This design was run with modified .lib files in place of the original ASAP7 PDK's. Gate delays, capacitances and power were changed (see the excerpt below), so these are not the results of the original ASAP7. The PDK's .lef, .gds and wire RC files are unchanged.

### src/rtl/dmem_pkg.sv
// dmem_pkg: shared dmem widths, arbiter state encoding and starvation default
package dmem_pkg;
  localparam int DMEM_ADDR_W = 12;
  localparam int DMEM_DATA_W = 32;
  localparam int DMEM_STARVE_LIMIT = 8;
  localparam logic [1:0] IDLE = 2'd0;
  localparam logic [1:0] WAIT = 2'd1;
  localparam logic [1:0] RESP = 2'd2;
endpackage

### src/rtl/dmem_arbiter.sv
// dmem_arbiter: shares single-port dmem between cpu (priority) and one peripheral with a starvation-forced slot
module dmem_arbiter
  import dmem_pkg::*;
#(
  parameter int ADDR_W = DMEM_ADDR_W,
  parameter int DATA_W = DMEM_DATA_W,
  parameter int STARVE_LIMIT = DMEM_STARVE_LIMIT
) (
  input  logic              clock,
  input  logic              reset,
  input  logic              cpu_req,
  input  logic [ADDR_W-1:0] cpu_addr,
  input  logic [DATA_W-1:0] cpu_d,
  input  logic              cpu_wren,
  output logic [DATA_W-1:0] cpu_q,
  output logic              cpu_stall,
  input  logic              per_req,
  input  logic [ADDR_W-1:0] per_addr,
  input  logic [DATA_W-1:0] per_d,
  input  logic              per_wren,
  output logic              per_grant,
  output logic [DATA_W-1:0] per_q,
  output logic              per_valid,
  output logic [ADDR_W-1:0] mem_addr,
  output logic [DATA_W-1:0] mem_d,
  output logic              mem_wren,
  input  logic [DATA_W-1:0] mem_q
);
  localparam int CW = $clog2(STARVE_LIMIT + 1);
  localparam logic [CW-1:0] LIMIT = CW'(STARVE_LIMIT);
  logic [1:0] state_q, state_d;
  logic [CW-1:0] cnt_q, cnt_d;
  logic [DATA_W-1:0] rdata_q, rdata_d;
  logic grant;
  always_ff @(posedge clock) begin
    if (reset) begin
      state_q <= IDLE;
      cnt_q <= '0;
      rdata_q <= '0;
    end else begin
      state_q <= state_d;
      cnt_q <= cnt_d;
      rdata_q <= rdata_d;
    end
  end
  // reset masks the grant so no peripheral write slips through during reset
  always_comb begin
    grant = !reset && state_q != RESP && per_req && (!cpu_req || cnt_q == LIMIT);
    state_d = grant ? RESP : (state_q == RESP || !per_req) ? IDLE : WAIT;
    cnt_d = (grant || !per_req || state_q == RESP) ? '0 : (cnt_q == LIMIT) ? cnt_q : cnt_q + 1'b1;
    rdata_d = grant ? mem_q : rdata_q;
  end
  always_comb begin
    per_grant = grant;
    cpu_stall = grant && cpu_req;
    mem_addr = grant ? per_addr : cpu_addr;
    mem_d = grant ? per_d : cpu_d;
    mem_wren = grant ? per_wren : (cpu_wren && cpu_req && !reset);
    per_valid = state_q == RESP && !reset;
    per_q = rdata_q;
    cpu_q = mem_q;
  end
endmodule

### config.mk
export PLATFORM = asap7
export DESIGN_NAME = dmem_arbiter
export DESIGN_NICKNAME = d
export VERILOG_FILES = /design/src/rtl/dmem_pkg.sv /design/src/rtl/dmem_arbiter.sv
export SDC_FILE = /design/constraint.sdc
export NUM_CORES = 1
export LEC_CHECK = 0
export BC_NLDM_LIB_FILES = /design/modified/asap7sc7p5t_AO_RVT_FF_nldm_211120.lib /design/modified/asap7sc7p5t_INVBUF_RVT_FF_nldm_220122.lib /design/modified/asap7sc7p5t_OA_RVT_FF_nldm_211120.lib /design/modified/asap7sc7p5t_SIMPLE_RVT_FF_nldm_211120.lib /design/modified/asap7sc7p5t_SEQ_RVT_FF_nldm_220123.lib
export CORE_MARGIN = 1
export CORE_UTILIZATION = 55
export CORNER = BC
export DETAILED_ROUTE_END_ITERATION = 6
export DONT_BUFFER_PORTS = 1
export MAX_ROUTING_LAYER = M5
export PLACE_DENSITY = 0.78
export SYNTH_ARGS = -nofsm -noshare
export SYNTH_HDL_FRONTEND = slang
export SYNTH_SLANG_ARGS = --single-unit
### constraint.sdc
# times in ps, capacitances in fF
create_clock -name clock -period 170 [get_ports clock]
set_input_delay 34 -clock clock [delete_from_list [all_inputs] [get_ports clock]]
set_output_delay 34 -clock clock [all_outputs]
set_load 3 [all_outputs]
### asap7_excerpts/config.mk
# From asap7/config.mk (excerpt)
# The design's config.mk overrides what is set with ?=.
export DONT_USE_CELLS          = *x1p*_ASAP7* *xp*_ASAP7*
export DONT_USE_CELLS          += SDF* ICG*
export IO_PLACER_H             ?= M4
export IO_PLACER_V             ?= M5
export PLACE_DENSITY ?= 0.60
export MIN_ROUTING_LAYER       ?= M2
export MIN_CLK_ROUTING_LAYER   ?= M4
export MAX_ROUTING_LAYER       ?= M7
### asap7_excerpts/tech.lef
# From asap7/lef/asap7_tech_1x_201209.lef (excerpt)
LAYER M2
  TYPE ROUTING ;
  DIRECTION HORIZONTAL ;
  WIDTH 0.018 ;
  PITCH 0.045 0.036 ;
END M2
LAYER M3
  TYPE ROUTING ;
  DIRECTION VERTICAL ;
  PITCH 0.036 ;
  WIDTH 0.018 ;
END M3
LAYER M4
  TYPE ROUTING ;
  DIRECTION HORIZONTAL ;
  PITCH 0.048 ;
  WIDTH 0.024 ;
END M4
LAYER M5
  TYPE ROUTING ;
  DIRECTION VERTICAL ;
  PITCH 0.048 ;
  WIDTH 0.024 ;
END M5
LAYER M6
  TYPE ROUTING ;
  DIRECTION HORIZONTAL ;
  PITCH 0.064 ;
  WIDTH 0.032 ;
END M6
LAYER M7
  TYPE ROUTING ;
  DIRECTION VERTICAL ;
  PITCH 0.064 ;
  WIDTH 0.032 ;
  TYPE ROUTING ;
  DIRECTION VERTICAL ;
END M7
# From asap7/lef/asap7sc7p5t_28_R_1x_220121a.lef (excerpt)
SITE asap7sc7p5t
  CLASS CORE ;
  SIZE 0.054 BY 0.270 ;
END asap7sc7p5t
### asap7_excerpts/setRC.tcl
# From asap7/setRC.tcl (excerpt)
# Resistance in kohm and capacitance in fF, per um of wire. Final timing uses extracted values instead.
set_layer_rc -layer M2 -resistance 4.62311E-02 -capacitance 1.84542E-01
set_layer_rc -layer M3 -resistance 3.63251E-02 -capacitance 1.53955E-01
set_layer_rc -layer M4 -resistance 2.03083E-02 -capacitance 1.89434E-01
set_layer_rc -layer M5 -resistance 1.93005E-02 -capacitance 1.71593E-01
set_layer_rc -layer M6 -resistance 1.18619E-02 -capacitance 1.76146E-01
set_layer_rc -layer M7 -resistance 1.25311E-02 -capacitance 1.47030E-01
set_wire_rc -signal -resistance 3.23151E-02 -capacitance 1.73323E-01
set_wire_rc -clock -resistance 5.13971E-02 -capacitance 1.44549E-01
### asap7_excerpts/modified/cells.lib
/* Modified .lib (not the original ASAP7 values) */
/* Excerpt of the modified library that the flow read. Cells: for some kinds of gate, the type with
   the most total area after synthesis (run 1). Some cells of the worst setup path after layout (run
   1) are included. Delay tables are given for some arcs of that path, cut to the rows and columns
   near its slews and loads. The other tables are samples, cut to their first index points. All
   files have the units and conditions of the first. Other cells, attributes and tables are omitted.
   */
/* /design/modified/asap7sc7p5t_AO_RVT_FF_nldm_211120.lib (modified) */
library (asap7sc7p5t_AO_RVT_FF_nldm_211120) {
  delay_model : table_lookup;
  capacitive_load_unit (1,ff);
  leakage_power_unit : "1pW";
  time_unit : "1ps";
  voltage_unit : "1V";
  nom_voltage : 0.77;
  lu_table_template (delay_template_7x7_x1) {
    variable_1 : input_net_transition;
    variable_2 : total_output_net_capacitance;
  }
  power_lut_template (power_template_7x7_x1) {
    variable_1 : input_transition_time;
    variable_2 : total_output_net_capacitance;
  }
  cell (AO31x2_ASAP7_75t_R) {
    area : 0.23328;
    pin (Y) {
      direction : output;
      function : "(A1 * A2 * A3) + (B)";
      max_capacitance : 92.16;
      timing () {
        related_pin : "A3";
        timing_sense : positive_unate;
        timing_type : combinational;
        cell_rise (delay_template_7x7_x1) {
          index_1 ("10, 20, 40");
          index_2 ("2.88, 5.76");
          values ( \
            "17.6294, 21.6617", \
            "18.7445, 22.7922", \
            "20.4395, 24.534" \
          );
        }
      }
    }
    pin (A1) {
      direction : input;
      capacitance : 1.89201;
    }
    pin (A2) {
      direction : input;
      capacitance : 1.77124;
    }
    pin (A3) {
      direction : input;
      capacitance : 1.75583;
    }
    pin (B) {
      direction : input;
      capacitance : 1.52384;
    }
  }
  cell (AO32x1_ASAP7_75t_R) {
    area : 0.11664;
    leakage_power () {
      value : 151.562;
    }
    pin (Y) {
      direction : output;
      function : "(A1 * A2 * A3) + (B1 * B2)";
      max_capacitance : 46.08;
      internal_power () {
        related_pin : "B2";
        when : "(!A1 * !A2 * !A3 * B1)";
        rise_power (power_template_7x7_x1) {
          index_1 ("5, 10");
          index_2 ("0.72, 1.44");
          values ( \
            "0.115813, 0.120026", \
            "0.112517, 0.116436" \
          );
        }
      }
    }
    pin (A1) {
      direction : input;
      capacitance : 0.850577;
    }
    pin (A2) {
      direction : input;
      capacitance : 0.718698;
    }
    pin (A3) {
      direction : input;
      capacitance : 0.791695;
    }
    pin (B1) {
      direction : input;
      capacitance : 0.743441;
    }
    pin (B2) {
      direction : input;
      capacitance : 0.677926;
    }
  }
}
/* /design/modified/asap7sc7p5t_INVBUF_RVT_FF_nldm_220122.lib (modified) */
library (asap7sc7p5t_INVBUF_RVT_FF_nldm_211120) {
  lu_table_template (delay_template_7x7_x1) {
    variable_1 : input_net_transition;
    variable_2 : total_output_net_capacitance;
  }
  cell (BUFx10_ASAP7_75t_R) {
    area : 0.20412;
    pin (Y) {
      direction : output;
      function : "A";
      max_capacitance : 368.64;
      timing () {
        related_pin : "A";
        timing_sense : positive_unate;
        timing_type : combinational;
        cell_rise (delay_template_7x7_x1) {
          index_1 ("10, 20, 40");
          index_2 ("23.04, 46.08");
          values ( \
            "18.5683, 24.1978", \
            "21.0475, 26.6554", \
            "24.9179, 30.5899" \
          );
        }
      }
    }
    pin (A) {
      direction : input;
      capacitance : 1.93633;
    }
  }
  cell (BUFx2_ASAP7_75t_R) {
    area : 0.0729;
    leakage_power () {
      value : 125.249;
    }
    pin (Y) {
      direction : output;
      function : "A";
      max_capacitance : 92.16;
    }
    pin (A) {
      direction : input;
      capacitance : 0.836711;
    }
  }
  cell (INVx1_ASAP7_75t_R) {
    area : 0.04374;
    leakage_power () {
      value : 77.9527;
    }
    pin (Y) {
      direction : output;
      function : "!A";
      max_capacitance : 46.08;
      timing () {
        related_pin : "A";
        timing_sense : negative_unate;
        timing_type : combinational;
        cell_rise (delay_template_7x7_x1) {
          index_1 ("5, 10, 20");
          index_2 ("0.72, 1.44");
          values ( \
            "4.47881, 6.18182", \
            "5.75337, 7.632", \
            "7.55712, 10.0525" \
          );
        }
      }
    }
    pin (A) {
      direction : input;
      capacitance : 0.840971;
    }
  }
}
/* /design/modified/asap7sc7p5t_OA_RVT_FF_nldm_211120.lib (modified) */
library (asap7sc7p5t_OA_RVT_FF_nldm_211120) {
  lu_table_template (delay_template_7x7_x1) {
    variable_1 : input_net_transition;
    variable_2 : total_output_net_capacitance;
  }
  cell (OA211x2_ASAP7_75t_R) {
    area : 0.11664;
    leakage_power () {
      value : 296.649;
    }
    pin (Y) {
      direction : output;
      function : "(A1 * B * C) + (A2 * B * C)";
      max_capacitance : 92.16;
      timing () {
        related_pin : "A1";
        timing_sense : positive_unate;
        timing_type : combinational;
        cell_rise (delay_template_7x7_x1) {
          index_1 ("5, 10");
          index_2 ("1.44, 2.88");
          values ( \
            "24.0052, 27.5819", \
            "25.7656, 29.2237" \
          );
        }
      }
    }
    pin (A1) {
      direction : input;
      capacitance : 0.568224;
    }
    pin (A2) {
      direction : input;
      capacitance : 0.59894;
    }
    pin (B) {
      direction : input;
      capacitance : 0.458868;
    }
    pin (C) {
      direction : input;
      capacitance : 0.469624;
    }
  }
}
/* /design/modified/asap7sc7p5t_SIMPLE_RVT_FF_nldm_211120.lib (modified) */
library (asap7sc7p5t_SIMPLE_RVT_FF_nldm_250407) {
  lu_table_template (delay_template_7x7) {
    variable_1 : input_net_transition;
    variable_2 : total_output_net_capacitance;
  }
  power_lut_template (power_template_7x7) {
    variable_1 : input_transition_time;
    variable_2 : total_output_net_capacitance;
  }
  cell (AND3x1_ASAP7_75t_R) {
    area : 0.08748;
    cell_leakage_power : 110.265;
    leakage_power () {
      value : 110.265;
    }
    pin (Y) {
      direction : output;
      function : "(A * B * C)";
      max_capacitance : 46.08;
      timing () {
        related_pin : "C";
        timing_sense : positive_unate;
        timing_type : combinational;
        cell_rise (delay_template_7x7) {
          index_1 ("20, 40, 80");
          index_2 ("0.72, 1.44");
          values ( \
            "22.9931, 26.15", \
            "25.0829, 28.328", \
            "28.3194, 31.6492" \
          );
        }
      }
      internal_power () {
        related_pin : "C";
        rise_power (power_template_7x7) {
          index_1 ("5, 10");
          index_2 ("0.72, 1.44");
          values ( \
            "0.409201, 0.420314", \
            "0.397135, 0.408128" \
          );
        }
      }
    }
    pin (A) {
      direction : input;
      capacitance : 0.97345;
    }
    pin (B) {
      direction : input;
      capacitance : 0.912546;
    }
    pin (C) {
      direction : input;
      capacitance : 0.961671;
    }
  }
  cell (NAND2x2_ASAP7_75t_R) {
    area : 0.1458;
    cell_leakage_power : 236.596;
    leakage_power () {
      value : 236.596;
    }
    pin (Y) {
      direction : output;
      function : "(!A) + (!B)";
      max_capacitance : 92.16;
      timing () {
        related_pin : "A";
        timing_sense : negative_unate;
        timing_type : combinational;
        cell_rise (delay_template_7x7) {
          index_1 ("5, 10, 20");
          index_2 ("1.44, 2.88, 5.76");
          values ( \
            "6.62392, 8.35909, 11.7272", \
            "8.03981, 9.78551, 13.1751", \
            "10.5137, 12.6032, 16.1395" \
          );
        }
      }
    }
    pin (A) {
      direction : input;
      capacitance : 2.64485;
    }
    pin (B) {
      direction : input;
      capacitance : 2.79942;
    }
  }
  cell (OR4x1_ASAP7_75t_R) {
    area : 0.10206;
    cell_leakage_power : 173.457;
    leakage_power () {
      value : 173.457;
    }
    pin (Y) {
      direction : output;
      function : "(A) + (B) + (C) + (D)";
      max_capacitance : 46.08;
      timing () {
        related_pin : "A";
        timing_sense : positive_unate;
        timing_type : combinational;
        cell_rise (delay_template_7x7) {
          index_1 ("5, 10, 20");
          index_2 ("0.72, 1.44, 2.88");
          values ( \
            "8.15597, 9.83996, 12.9982", \
            "9.32132, 11.0073, 14.1748", \
            "10.9277, 12.6473, 15.8417" \
          );
        }
      }
    }
    pin (A) {
      direction : input;
      capacitance : 0.762039;
    }
    pin (B) {
      direction : input;
      capacitance : 0.711828;
    }
    pin (C) {
      direction : input;
      capacitance : 0.710307;
    }
    pin (D) {
      direction : input;
      capacitance : 0.731314;
    }
  }
  cell (XNOR2x2_ASAP7_75t_R) {
    area : 0.16038;
    cell_leakage_power : 231.548;
    leakage_power () {
      value : 231.548;
    }
    pin (Y) {
      direction : output;
      function : "(A * B) + (!A * !B)";
      max_capacitance : 92.16;
      timing () {
        related_pin : "A";
        timing_sense : non_unate;
        timing_type : combinational;
        cell_rise (delay_template_7x7) {
          index_1 ("5, 10");
          index_2 ("1.44, 2.88");
          values ( \
            "16.7956, 18.6322", \
            "17.7315, 19.5724" \
          );
        }
      }
    }
    pin (A) {
      direction : input;
      capacitance : 1.2554;
    }
    pin (B) {
      direction : input;
      capacitance : 1.17663;
    }
  }
}
/* /design/modified/asap7sc7p5t_SEQ_RVT_FF_nldm_220123.lib (modified) */
library (asap7sc7p5t_SEQ_RVT_FF_nldm_220123) {
  lu_table_template (delay_template_7x7) {
    variable_1 : input_net_transition;
    variable_2 : total_output_net_capacitance;
  }
  power_lut_template (passive_power_template_7x1) {
    variable_1 : input_transition_time;
  }
  cell (DFFHQNx1_ASAP7_75t_R) {
    area : 0.2916;
    leakage_power () {
      value : 198.921;
    }
    pin (QN) {
      direction : output;
      function : "IQN";
      max_capacitance : 46.08;
      timing () {
        related_pin : "CLK";
        timing_sense : non_unate;
        timing_type : rising_edge;
        cell_rise (delay_template_7x7) {
          index_1 ("20, 40, 80");
          index_2 ("1.44, 2.88");
          values ( \
            "38.7515, 43.8705", \
            "42.2407, 47.3579", \
            "46.775, 51.8932" \
          );
        }
      }
    }
    pin (CLK) {
      direction : input;
      capacitance : 0.568991;
      internal_power () {
        when : "(!D * !QN)";
        fall_power (passive_power_template_7x1) {
          index_1 ("5, 10, 20");
          values ( \
            "0.802932, 0.796451, 0.790682" \
          );
        }
      }
    }
    pin (D) {
      direction : input;
      capacitance : 0.677272;
    }
    ff (IQN,IQNN) {
      clocked_on : "CLK";
      next_state : "!D";
    }
  }
}
The following results are with the modified .lib, not the original.
== Cells and area after synthesis (run 1), for the excerpt's cell types ==
{| class="wikitable"
|+ Instances and area
! cell type !! number !! total area (µm²)
|-
| DFFHQNx1 || 38 || 11.081
|-
| AND3x1 || 49 || 4.287
|-
| AO32x1 || 33 || 3.849
|-
| BUFx2 || 43 || 3.135
|-
| INVx1 || 41 || 1.793
|-
| AO31x2 || 1 || 0.233
|-
| XNOR2x2 || 1 || 0.160
|-
| NAND2x2 || 1 || 0.146
|-
| OA211x2 || 1 || 0.117
|-
| OR4x1 || 1 || 0.102
|-
| other types (11) || 103 || 10.031
|-
| total || 312 || 34.934
|}

== Worst setup path after layout (run 1), arc by arc ==
Loads are pin plus wire capacitance. Wire resistance can move a delay away from a plain table lookup.

* Kind: register -> output
* Launch clock arrival: 33.2 ps

{| class="wikitable"
|+ Arcs
! cell type !! pins !! edge in and out !! input wire delay (ps) !! input slew (ps) !! fanout !! load (fF) !! arc delay (ps)
|-
| DFFHQNx1 || CLK -> QN || rise -> rise || 0.0 || 23.2 || 3 || 2.56 || 43.3
|-
| AND2x2 || B -> Y || rise -> rise || 0.1 || 22.8 || 2 || 2.81 || 26.0
|-
| AO31x2 || A3 -> Y || rise -> rise || 0.1 || 15.4 || 3 || 4.97 || 21.0
|-
| BUFx10 || A -> Y || rise -> rise || 0.3 || 18.9 || 37 || 34.39 || 19.0
|-
| AND3x1 || C -> Y || rise -> rise || 9.3 || 37.6 || 1 || 1.09 || 26.4
|-
| AO21x2 || B -> Y || rise -> rise || 0.1 || 14.0 || 1 || 3.39 || 15.8
|}

* Arrival time: 195.1 ps
* Required time: 136.0 ps
* Setup slack: -59.1 ps

The following results are with the modified .lib, not the original.
==> results of run 1 <==
==> per-layer routing <==
metal	vias up	wire (um)
M2	1299	268
M6	0	0
M5	0	84
M1	992	-
M4	128	152
M3	339	365
M7	-	0
==> layout make-up <==
type,instances,area [sq um],area share [%]
repair buffers,32,4.46,12.0
inverters,42,1.88,5.06
flip-flops and latches,38,11.1,29.8
clock buffers,6,0.481,1.30
well taps,58,1.69,4.55
multi-input cells,172,17.4,46.8
clock inverters,2,0.146,0.393
==> power breakdown <==
part / switching [mW] / internal, mW / leakage, nW
clock network: 0.130 / 0.0524 / 0.688
logic: 0.135 / 0.0855 / 31.9
registers: 0.00606 / 0.392 / 8.20
==> registers in the layout (all words and copies together), names as in the netlist <==
name	cells
cnt_q	4
per_q	32
state_q	2
==> layout by cell type, fill, tap and decap left out, drive strengths merged <==
| master | instances |
|---|---|
| AO32 | 33 |
| OA211 | 1 |
| DFFHQN | 38 |
| AO21 | 45 |
| XOR2 | 1 |
| OR3 | 1 |
| AND2 | 36 |
| AND3 | 50 |
| AO31 | 1 |
| BUF | 38 |
| XNOR2 | 1 |
| INV | 44 |
| NAND2 | 2 |
| OR4 | 1 |
==> worst paths after layout <==
kind | startpoint | endpoint | cells past startpoint
worst min-delay path | mem_q[15] | per_q[15] | 2
worst max-delay path | cnt_q[2] | mem_d[22] | 5
worst max register to register | cnt_q[2] | per_q[23] | 8
worst min register to register | per_q[22] | per_q[22] | 2
==> metrics by stage <==
stage | total power [mW] | setup TNS [ps] | setup WS, ps
finish | 0.801 | -3212 | -59.1
global route | 0.820 | -3668 | -62.7
floorplan | 0.628 | -901 | -20.4
global placement | 0.605 | -3682 | -50.4
CTS | 0.791 | -3067 | -56.7
detailed placement | 0.607 | -3718 | -51.5
==> worst max-delay path, stage by stage, from the launching register on <==
cell      delay, ps
DFFHQNx1         43
AND2x2           26
AO31x2           21
BUFx10           19
AND3x1           26
AO21x2           16
==> timing repair <==
item / CTS / global route
gates cloned: 2 / 3
setup buffers: 5 / 3
hold buffers: 0 / 0
pin swaps: 19 / 19
endpoints found under the setup margin: 83 / 84
resized for setup: 43 / 17
==> logic make-up (layout without fill, tap and decap cells) <==
kind of cell / count (synthesis) / after routing
AO/OA/AOI/OAI: 80 / 80
XOR/XNOR: 2 / 2
buffers and inverters: 102 / 82
flip-flops: 38 / 38
AND/OR/NAND/NOR: 90 / 90
==> reports/qor.yml, run 1 <==
run_status:
  status: "finished, violations left"
  violations: "negative setup slack"
place:
  place_congestion: 0.569
  dp.cells: 329
  io_buffers: 0
  dpl_cell_area_sq_um: 33.4
  dpl.hpwl_um: 670
timing:
  slew_headroom_pct: 85.5
  drv_slew: 0
  fmax_mhz: 4370
  hold_viol_final: 0
  finClkSkew_ps: 2.49
  holdWs_ps: 12.8
  rsz0062_at_grt: "yes"
  min_period_ps: 229
  setup_viol: 84
  worst_pin_slew_ps: 46.5
  finalCritPeriodShare_pct: 135
  postLayoutSetupSlackWorst_ps: -59.1
logic_synthesis:
  post-synth-top-count-cell: "AND3x1"
  yosys_warnings: 1
  avgSynthCellArea_sq_um: 0.112
  synth_xor_area_share_pct: 0.918
  synth_area_sq_um: 34.9
  synthArstFlopShare_pct: 0
  synthFlopType: "DFFHQNx1"
  synth_top_area_share_pct: 31.7
  synth_fa_ha_area_share_pct: 0
  synth-compound-area-share_pct: 24.0
  yosysUniqueCellTypes: 21
  synth_cells: 312
  yosys-top-cells-count: "AND3x1, BUFx2, INVx1, DFFHQNx1, AND2x2"
  synth-seq-area-share_pct: 31.7
  synthTopCellsByArea: "DFFHQNx1, AND3x1, AO32x1"
  syn_nets: 438
  yosysTopAreaCell: "DFFHQNx1"
  yosys_register_bits: 38
  synth_comb_area_leader: "compound AO/OA/AOI/OAI gates"
  yosys.area_share.simple_pct: 23.1
clocking:
  cts_htree_levels: 2
  cts_made_buffers: 5
  clockRootBuffer: "BUFx2"
  cts_buffer_depth: 2
  cts.clk_slew.worst_paths_ps: 25
  clk_latency_ps: 33
  cts_tree: "done"
  cts.sinks: 38
detailed_routing:
  ant_nets: 0
  vias_per_cell: 7.88
  drc: 0
  vias: 2758
  wl_per_cell_um: 2.49
  dr.pass1.iters: 4
  wl_um: 871
  drt_iter0_drc: 79
cells_and_area:
  final_cell_count_no_fill: 350
  nFillCells: 293
  fin_nets: 417
  drive_above_1_share_pct: 44.2
  final_area_sq_um: 37.1
  antenna_cells: 0
  final_core_util_pct: 59.7
  syn2layout_area_growth_pct: 6.30
floorplan:
  initial_core_util_pct: 56.2
  die_w_um: 9.97
  dieArea_sq_um: 99.4
  core_area_sq_um: 62.2
  ios: 238
  fp.dieH_um: 9.97
  placementRows: 29
worst_setup_path:
  crit_arrival_ps: 195
  critical_path_class: "register to primary output"
  rrSetupSlack_ps: -24
  end_kind: "primary output"
  start_kind: "register"
  crit_path_max_fanout: 37
  crit_required_ps: 136
power_and_ir_drop:
  ir_drop_v: 0.00386
  power.leakage_nw: 40.8
  p_per_area_mw_per_mm2: 21600
worst_hold_path:
  hp-class: "input port to register"
grt:
  use_m2_pct: 19.3
  grt_pass1_vias: 2446
  grt_pass1_wl_um: 1230
  grt_busiest_layer: "M2"
  m4_usage_pct: 5.71
  grt_use_m3_pct: 17.2
  overflow: 0
  grt_usage_pct: 12.6
  grt_max_degree: 38
flow_run:
  drv_cap: 0
No activity file was read; power rests on OpenSTA's default activity.
==> run 2: changes to the inputs <==
CORE_UTILIZATION = 57   (was 55)
PLACE_DENSITY = 0.8   (was 0.78)
The following results are with the modified .lib, not the original.
==> reports/qor.yml, run 2 (synthesis gave the netlist of run 1 again) <==
clocking:
  cts_hold_buf: 0  # unchanged
  clockRootBuffer: "BUFx2"  # unchanged
  cts_tree: "done"  # unchanged
  cts_buffer_depth: 2  # unchanged
  cts.sinks: 38  # unchanged
  clk_latency_ps: 33  # about the same
  cts.clk_slew.worst_paths_ps: 21  # was 25 ps
  cts_made_buffers: 5  # unchanged
  cts_htree_levels: 2  # unchanged
power_and_ir_drop:
  p_per_area_mw_per_mm2: 20500  # was 21600 mW/mm^2
  finalPower_mw: 0.789  # was 0.801 mW
  ir_drop_v: 0.00413  # was 0.00386 V
  power.leakage_nw: 45.2  # was 40.8 nW
grt:
  grt_pass1_wl_um: 1280  # was 1230 um
  grt_max_degree: 35  # was 38
  grt_use_m3_pct: 18.6  # was 17.2%
  grt_busiest_layer: "M2"  # unchanged
  m4_usage_pct: 6.99  # was 5.71%
  grt_usage_pct: 13.5  # was 12.6%
  use_m2_pct: 20.4  # was 19.3%
  grt_pass1_vias: 2443  # was 2446
  overflow: 0  # unchanged
place:
  place_congestion: 0.604  # was 0.569
  dp.cells: 329  # unchanged
  dpl_worst_slack_ps: -20.7  # was -51.5 ps
  dpl_cell_area_sq_um: 33.7  # was 33.4 sq um
  io_buffers: 0  # unchanged
  dpl.hpwl_um: 688  # was 670 um
detailed_routing:
  vias_per_cell: 7.81  # was 7.88
  drt_iter0_drc: 97  # was 79
  wl_m2_um: 275  # was 268 um
  ant_nets: 0  # unchanged
  m4_length_um: 153  # was 152 um
  dr.pass1.iters: 4  # unchanged
  m3WireLength_um: 364  # was 365 um
  vias: 2733  # was 2758
  wl_um: 883  # was 871 um
  drc: 0  # unchanged
  wl_per_cell_um: 2.52  # was 2.49 um
worst_hold_path:
  hp-class: "input port to register"  # unchanged
  holdPathEnd: "state_q[0]"  # was per_q[15]
  min-delay-start: "cpu_req"  # was mem_q[15]
  whs_path_depth: 1  # was 2
timing:
  hold_viol_final: 0  # unchanged
  min_period_ps: 227  # was 229 ps
  fmax_mhz: 4410  # was 4370 MHz
  worst_pin_slew_ps: 67.2  # was 46.5 ps
  holdWs_ps: 10.7  # was 12.8 ps
  rsz0062_at_grt: "yes"  # unchanged
  finClkSkew_ps: 2.43  # was 2.49 ps
  slew_headroom_pct: 79.0  # was 85.5%
  postLayoutSetupSlackWorst_ps: -57.0  # was -59.1 ps
  drv_slew: 0  # unchanged
  finalCritPeriodShare_pct: 134  # was 135%
  setup_viol: 80  # was 84
  fin_setup_tns_ps: -3037  # was -3212 ps
worst_setup_path:
  crit_path_max_fanout: 9  # was 37
  critical_path_class: "register to primary output"  # unchanged
  crit_required_ps: 136  # about the same
  rrSetupSlack_ps: -18  # was -24 ps
  r2r-start: "cnt_q[2]"  # unchanged
  start_kind: "register"  # unchanged
  end_kind: "primary output"  # unchanged
  crit_arrival_ps: 193  # was 195 ps
  r2r_cells: 9  # was 8
  timing.rr.end: "per_q[17]"  # was per_q[23]
cells_and_area:
  syn2layout_area_growth_pct: 10.2  # was 6.30%
  largest_register_ffs: 32  # unchanged
  final_core_util_pct: 65.5  # was 59.7%
  drive_above_1_share_pct: 44.6  # was 44.2%
  final_cell_count_no_fill: 350  # unchanged
  final_common_cell: "AND3x1"  # unchanged
  final_area_sq_um: 38.5  # was 37.1 sq um
  fin_nets: 421  # was 417
  antenna_cells: 0  # unchanged
  final_cell_mix: "AND3x1, AO21x2, INVx1"  # unchanged
floorplan:
  placementRows: 28  # was 29
  dieArea_sq_um: 96.6  # was 99.4 sq um
  initial_core_util_pct: 59.4  # was 56.2%
  ios: 238  # unchanged
  core_area_sq_um: 58.8  # was 62.2 sq um
  fp.dieH_um: 9.83  # was 9.97 um
  die_w_um: 9.83  # was 9.97 um
flow_run:
  drv_cap: 0  # unchanged
run_status:
  violations: "negative setup slack"  # unchanged
  status: "finished, violations left"  # unchanged
[run 2: metal layers]
layer	part of all wire, %	vias to the layer above
M1	-	998
M2	31	1265
M3	41	316
M4	17	154
M5	10	0
M6	0	0
M7	0	-
[run 2: how the worst max path moves through the flow]
| stage | startpoint | end | slack (ps) | cells past startpoint |
|---|---|---|---|---|
| floorplan | cnt_q[1] | mem_d[10] | -20 | 6 |
| global placement | cnt_q[2] | mem_addr[4] | -20 | 5 |
| CTS | cnt_q[2] | mem_d[14] | -57 | 7 |
| detailed placement | cnt_q[2] | mem_addr[4] | -21 | 5 |
| global route | cnt_q[1] | mem_d[24] | -64 | 7 |
| finish | cnt_q[1] | mem_d[24] | -57 | 7 |
[run 2: cell type report]
type                    instances  area, sq um
inverters                      42         1.91
fillers                       293         20.3
multi-input cells             172         17.3
well taps                      56         1.63
repair buffers                 36         6.12
flip-flops and latches         38         11.1
clock buffers                   6        0.481
[run 2: critical path, cell delays in order (launching register included)]
cell and delay [ps]:
DFFHQNx1 41, AND2x2 26, AO31x2 20, BUFx6f 13
NAND2x2 8, BUFx6f 15, BUFx16f 14, AO21x2 20
[run 2: what timing repair did]
item | in CTS | in global routing
pin swaps | 32 | 26
resized for setup | 66 | 4
cloned | 7 | 0
setup buffers | 6 | 3
setup endpoints to repair | 79 | 83
[run 2: report_power, final]
part / internal (mW) / switching, mW / total, mW
Clock: 0.0464 / 0.113 / 0.160
Sequential: 0.393 / 0.00614 / 0.399
Combinational: 0.0935 / 0.137 / 0.230
Total: 0.533 / 0.256 / 0.789
==> run 3: changes to the inputs <==
ABC_AREA = 1   (was unset)
CORE_UTILIZATION = 58   (was 57)
PLACE_DENSITY = 0.81   (was 0.8)
The following results are with the modified .lib, not the original.
==> reports/qor.yml, run 3 <==
timing:
  postLayoutSetupSlackWorst_ps: -52.4  # was -57.0 ps
  setup_viol: 56  # was 80
  worst_pin_slew_ps: 154  # was 67.2 ps
  fmax_mhz: 4500  # was 4410 MHz
  finClkSkew_ps: 2.81  # was 2.43 ps
  slew_headroom_pct: 52.0  # was 79.0%
  min_period_ps: 222  # was 227 ps
  finalCritPeriodShare_pct: 131  # was 134%
  rsz0062_at_grt: "yes"  # unchanged
  drv_slew: 0  # unchanged
  hold_viol_final: 0  # unchanged
logic_synthesis:
  avgSynthCellArea_sq_um: 0.104  # was 0.112 sq um
  synth_fa_ha_area_share_pct: 0  # unchanged
  synth-compound-area-share_pct: 0  # was 24.0%
  syn_nets: 570  # was 438
  synth_xor_area_share_pct: 0.346  # was 0.918%
  synth_area_sq_um: 46.3  # was 34.9 sq um
  synth_cells: 444  # was 312
  yosys.area_share.simple_pct: 59.4  # was 23.1%
  yosys-top-cells-count: "NOR2x1, INVx1, BUFx2, DFFHQNx1, NOR3x1"  # was AND3x1, BUFx2, INVx1, DFFHQNx1, AND2x2
  synth_top_area_share_pct: 43.4  # was 31.7%
  synth_comb_area_leader: "simple AND/OR/NAND/NOR gates"  # was compound AO/OA/AOI/OAI gates
  yosys_register_bits: 38  # unchanged
  yosys_warnings: 1  # unchanged
  synthFlopType: "DFFHQNx1"  # unchanged
  yosysTopAreaCell: "NOR2x1"  # was DFFHQNx1
  post-synth-top-count-cell: "NOR2x1"  # was AND3x1
  synthArstFlopShare_pct: 0  # unchanged
  synthTopCellsByArea: "NOR2x1, DFFHQNx1, NOR3x1"  # was DFFHQNx1, AND3x1, AO32x1
  synth-seq-area-share_pct: 23.9  # was 31.7%
  yosysUniqueCellTypes: 17  # was 21
detailed_routing:
  wl_um: 954  # was 883 um
  vias_per_cell: 6.26  # was 7.81
  dr.pass1.iters: 3  # was 4
  m3WireLength_um: 406  # was 364 um
  drc: 0  # unchanged
  wl_per_cell_um: 1.96  # was 2.52 um
  highest_layer: "M5"  # unchanged
  m4_length_um: 134  # was 153 um
  vias: 3040  # was 2733
  wl_m2_um: 332  # was 275 um
  ant_nets: 0  # unchanged
  drt_iter0_drc: 21  # was 97
cells_and_area:
  syn2layout_area_growth_pct: 4.69  # was 10.2%
  final_cell_count_no_fill: 486  # was 350
  final_cell_mix: "NOR2x1, INVx1, DFFHQNx1"  # was AND3x1, AO21x2, INVx1
  final_area_sq_um: 48.5  # was 38.5 sq um
  antenna_cells: 0  # unchanged
  final_common_cell: "NOR2x1"  # was AND3x1
  drive_above_1_share_pct: 12.3  # was 44.6%
  fin_nets: 547  # was 421
  largest_register_ffs: 32  # unchanged
place:
  dpl.hpwl_um: 769  # was 688 um
  dp.cells: 472  # was 329
  io_buffers: 0  # unchanged
  dpl_cell_area_sq_um: 46.0  # was 33.7 sq um
  place_congestion: 0.578  # was 0.604
  dpl_worst_slack_ps: -11.4  # was -20.7 ps
floorplan:
  initial_core_util_pct: 60.2  # was 59.4%
  ios: 238  # unchanged
  dieArea_sq_um: 120  # was 96.6 sq um
  die_w_um: 10.9  # was 9.83 um
  fp.dieH_um: 10.9  # was 9.83 um
  placementRows: 32  # was 28
  core_area_sq_um: 77.0  # was 58.8 sq um
worst_hold_path:
  whs_path_depth: 2  # was 1
  hp-class: "input port to register"  # unchanged
clocking:
  clk_latency_ps: 33  # about the same
  cts_htree_levels: 2  # unchanged
  clockRootBuffer: "BUFx2"  # unchanged
  cts_tree: "done"  # unchanged
  cts_buffer_depth: 2  # unchanged
  cts.sinks: 38  # unchanged
  cts.clk_slew.worst_paths_ps: 22  # was 21 ps
  cts_made_buffers: 5  # unchanged
power_and_ir_drop:
  power.leakage_nw: 50.2  # was 45.2 nW
  ir_drop_v: 0.00500  # was 0.00413 V
  p_per_area_mw_per_mm2: 17000  # was 20500 mW/mm^2
  finalPower_mw: 0.822  # was 0.789 mW
worst_setup_path:
  end_kind: "primary output"  # unchanged
  critical_path_class: "register to primary output"  # unchanged
  r2r_cells: 10  # was 9
  crit_required_ps: 136  # about the same
  start_kind: "register"  # unchanged
  crit_path_max_fanout: 24  # was 9
  rrSetupSlack_ps: -9  # was -18 ps
  crit_arrival_ps: 188  # was 193 ps
grt:
  grt_usage_pct: 12.1  # was 13.5%
  overflow: 0  # unchanged
  grt_pass1_vias: 2903  # was 2443
  grt_pass1_wl_um: 1450  # was 1280 um
  grt_max_degree: 32  # was 35
run_status:
  status: "finished, violations left"  # unchanged
  violations: "negative setup slack"  # unchanged
flow_run:
  drv_cap: 0  # unchanged
## run 3: path summary, 6_finish.rpt
path | start | to
worst max-delay path | cnt_q[3] | mem_d[27]
worst max register to register | cnt_q[3] | per_q[19]
worst min-delay path | mem_q[3] | per_q[3]
worst min register to register | per_q[14] | per_q[14]
## run 3: cell type report
type | count | area, sq um
clock buffers | 7 | 0.554
repair buffers | 25 | 3.35
multi-input cells | 281 | 28.5
well taps | 64 | 1.87
inverters | 70 | 3.12
flip-flops and latches | 38 | 11.1
fillers | 399 | 28.5
clock inverters | 1 | 0.0583
## run 3: cell families after synthesis
logic type | Yosys count
buf+inv | 125
flops | 38
xor+xnor | 1
simple gates | 280
## run 3: worst max-delay path, cell delays in order, from the launching register on
cell	delay (ps)
DFFHQNx1	41
INVx1	9
NAND2x1	8
NOR2x1	13
NOR2x2	10
NOR2x2	13
INVx4	11
BUFx24	18
NOR2x1	10
NOR2x1	12
## run 3: per-stage QoR
| step | setup TNS [ps] | hold slack, ps | utilization (%) |
|---|---|---|---|
| 6_report | -2310 | 3.30 | 63.0 |
| 5_1_grt | -2686 | 1.32 | 63.0 |
| 4_1_cts | -2195 | 2.29 | 61.8 |
| 3_5_place_dp | -424 | 35.2 | 59.8 |
| 3_3_place_gp | -318 | 34.4 | 59.8 |
| 2_1_floorplan | -811 | 40.6 | - |
## run 3: timing repair
action	4_1_cts	5_1_grt
endpoints found under the hold margin	31	0
cloned	1	1
setup buffers	2	0
setup endpoints to repair	56	57
resized for setup	10	13
pin swaps	2	14
hold buffers	2	0
## run 3: routing by layer
metal | up-vias | global-route usage [%]
M6 | 0 | -
M1 | 1199 | -
M4 | 123 | 4.72
M5 | 0 | 4.69
M7 | - | -
M3 | 274 | 16.8
M2 | 1444 | 19.5
## run 3: power by group
part / internal [mW] / switching, mW / total (mW) / leakage [nW]
combinational: 0.0819 / 0.168 / 0.250 / 41.4
clock: 0.0544 / 0.124 / 0.178 / 0.595
sequential: 0.385 / 0.00846 / 0.393 / 8.23
total: 0.521 / 0.301 / 0.822 / 50.2
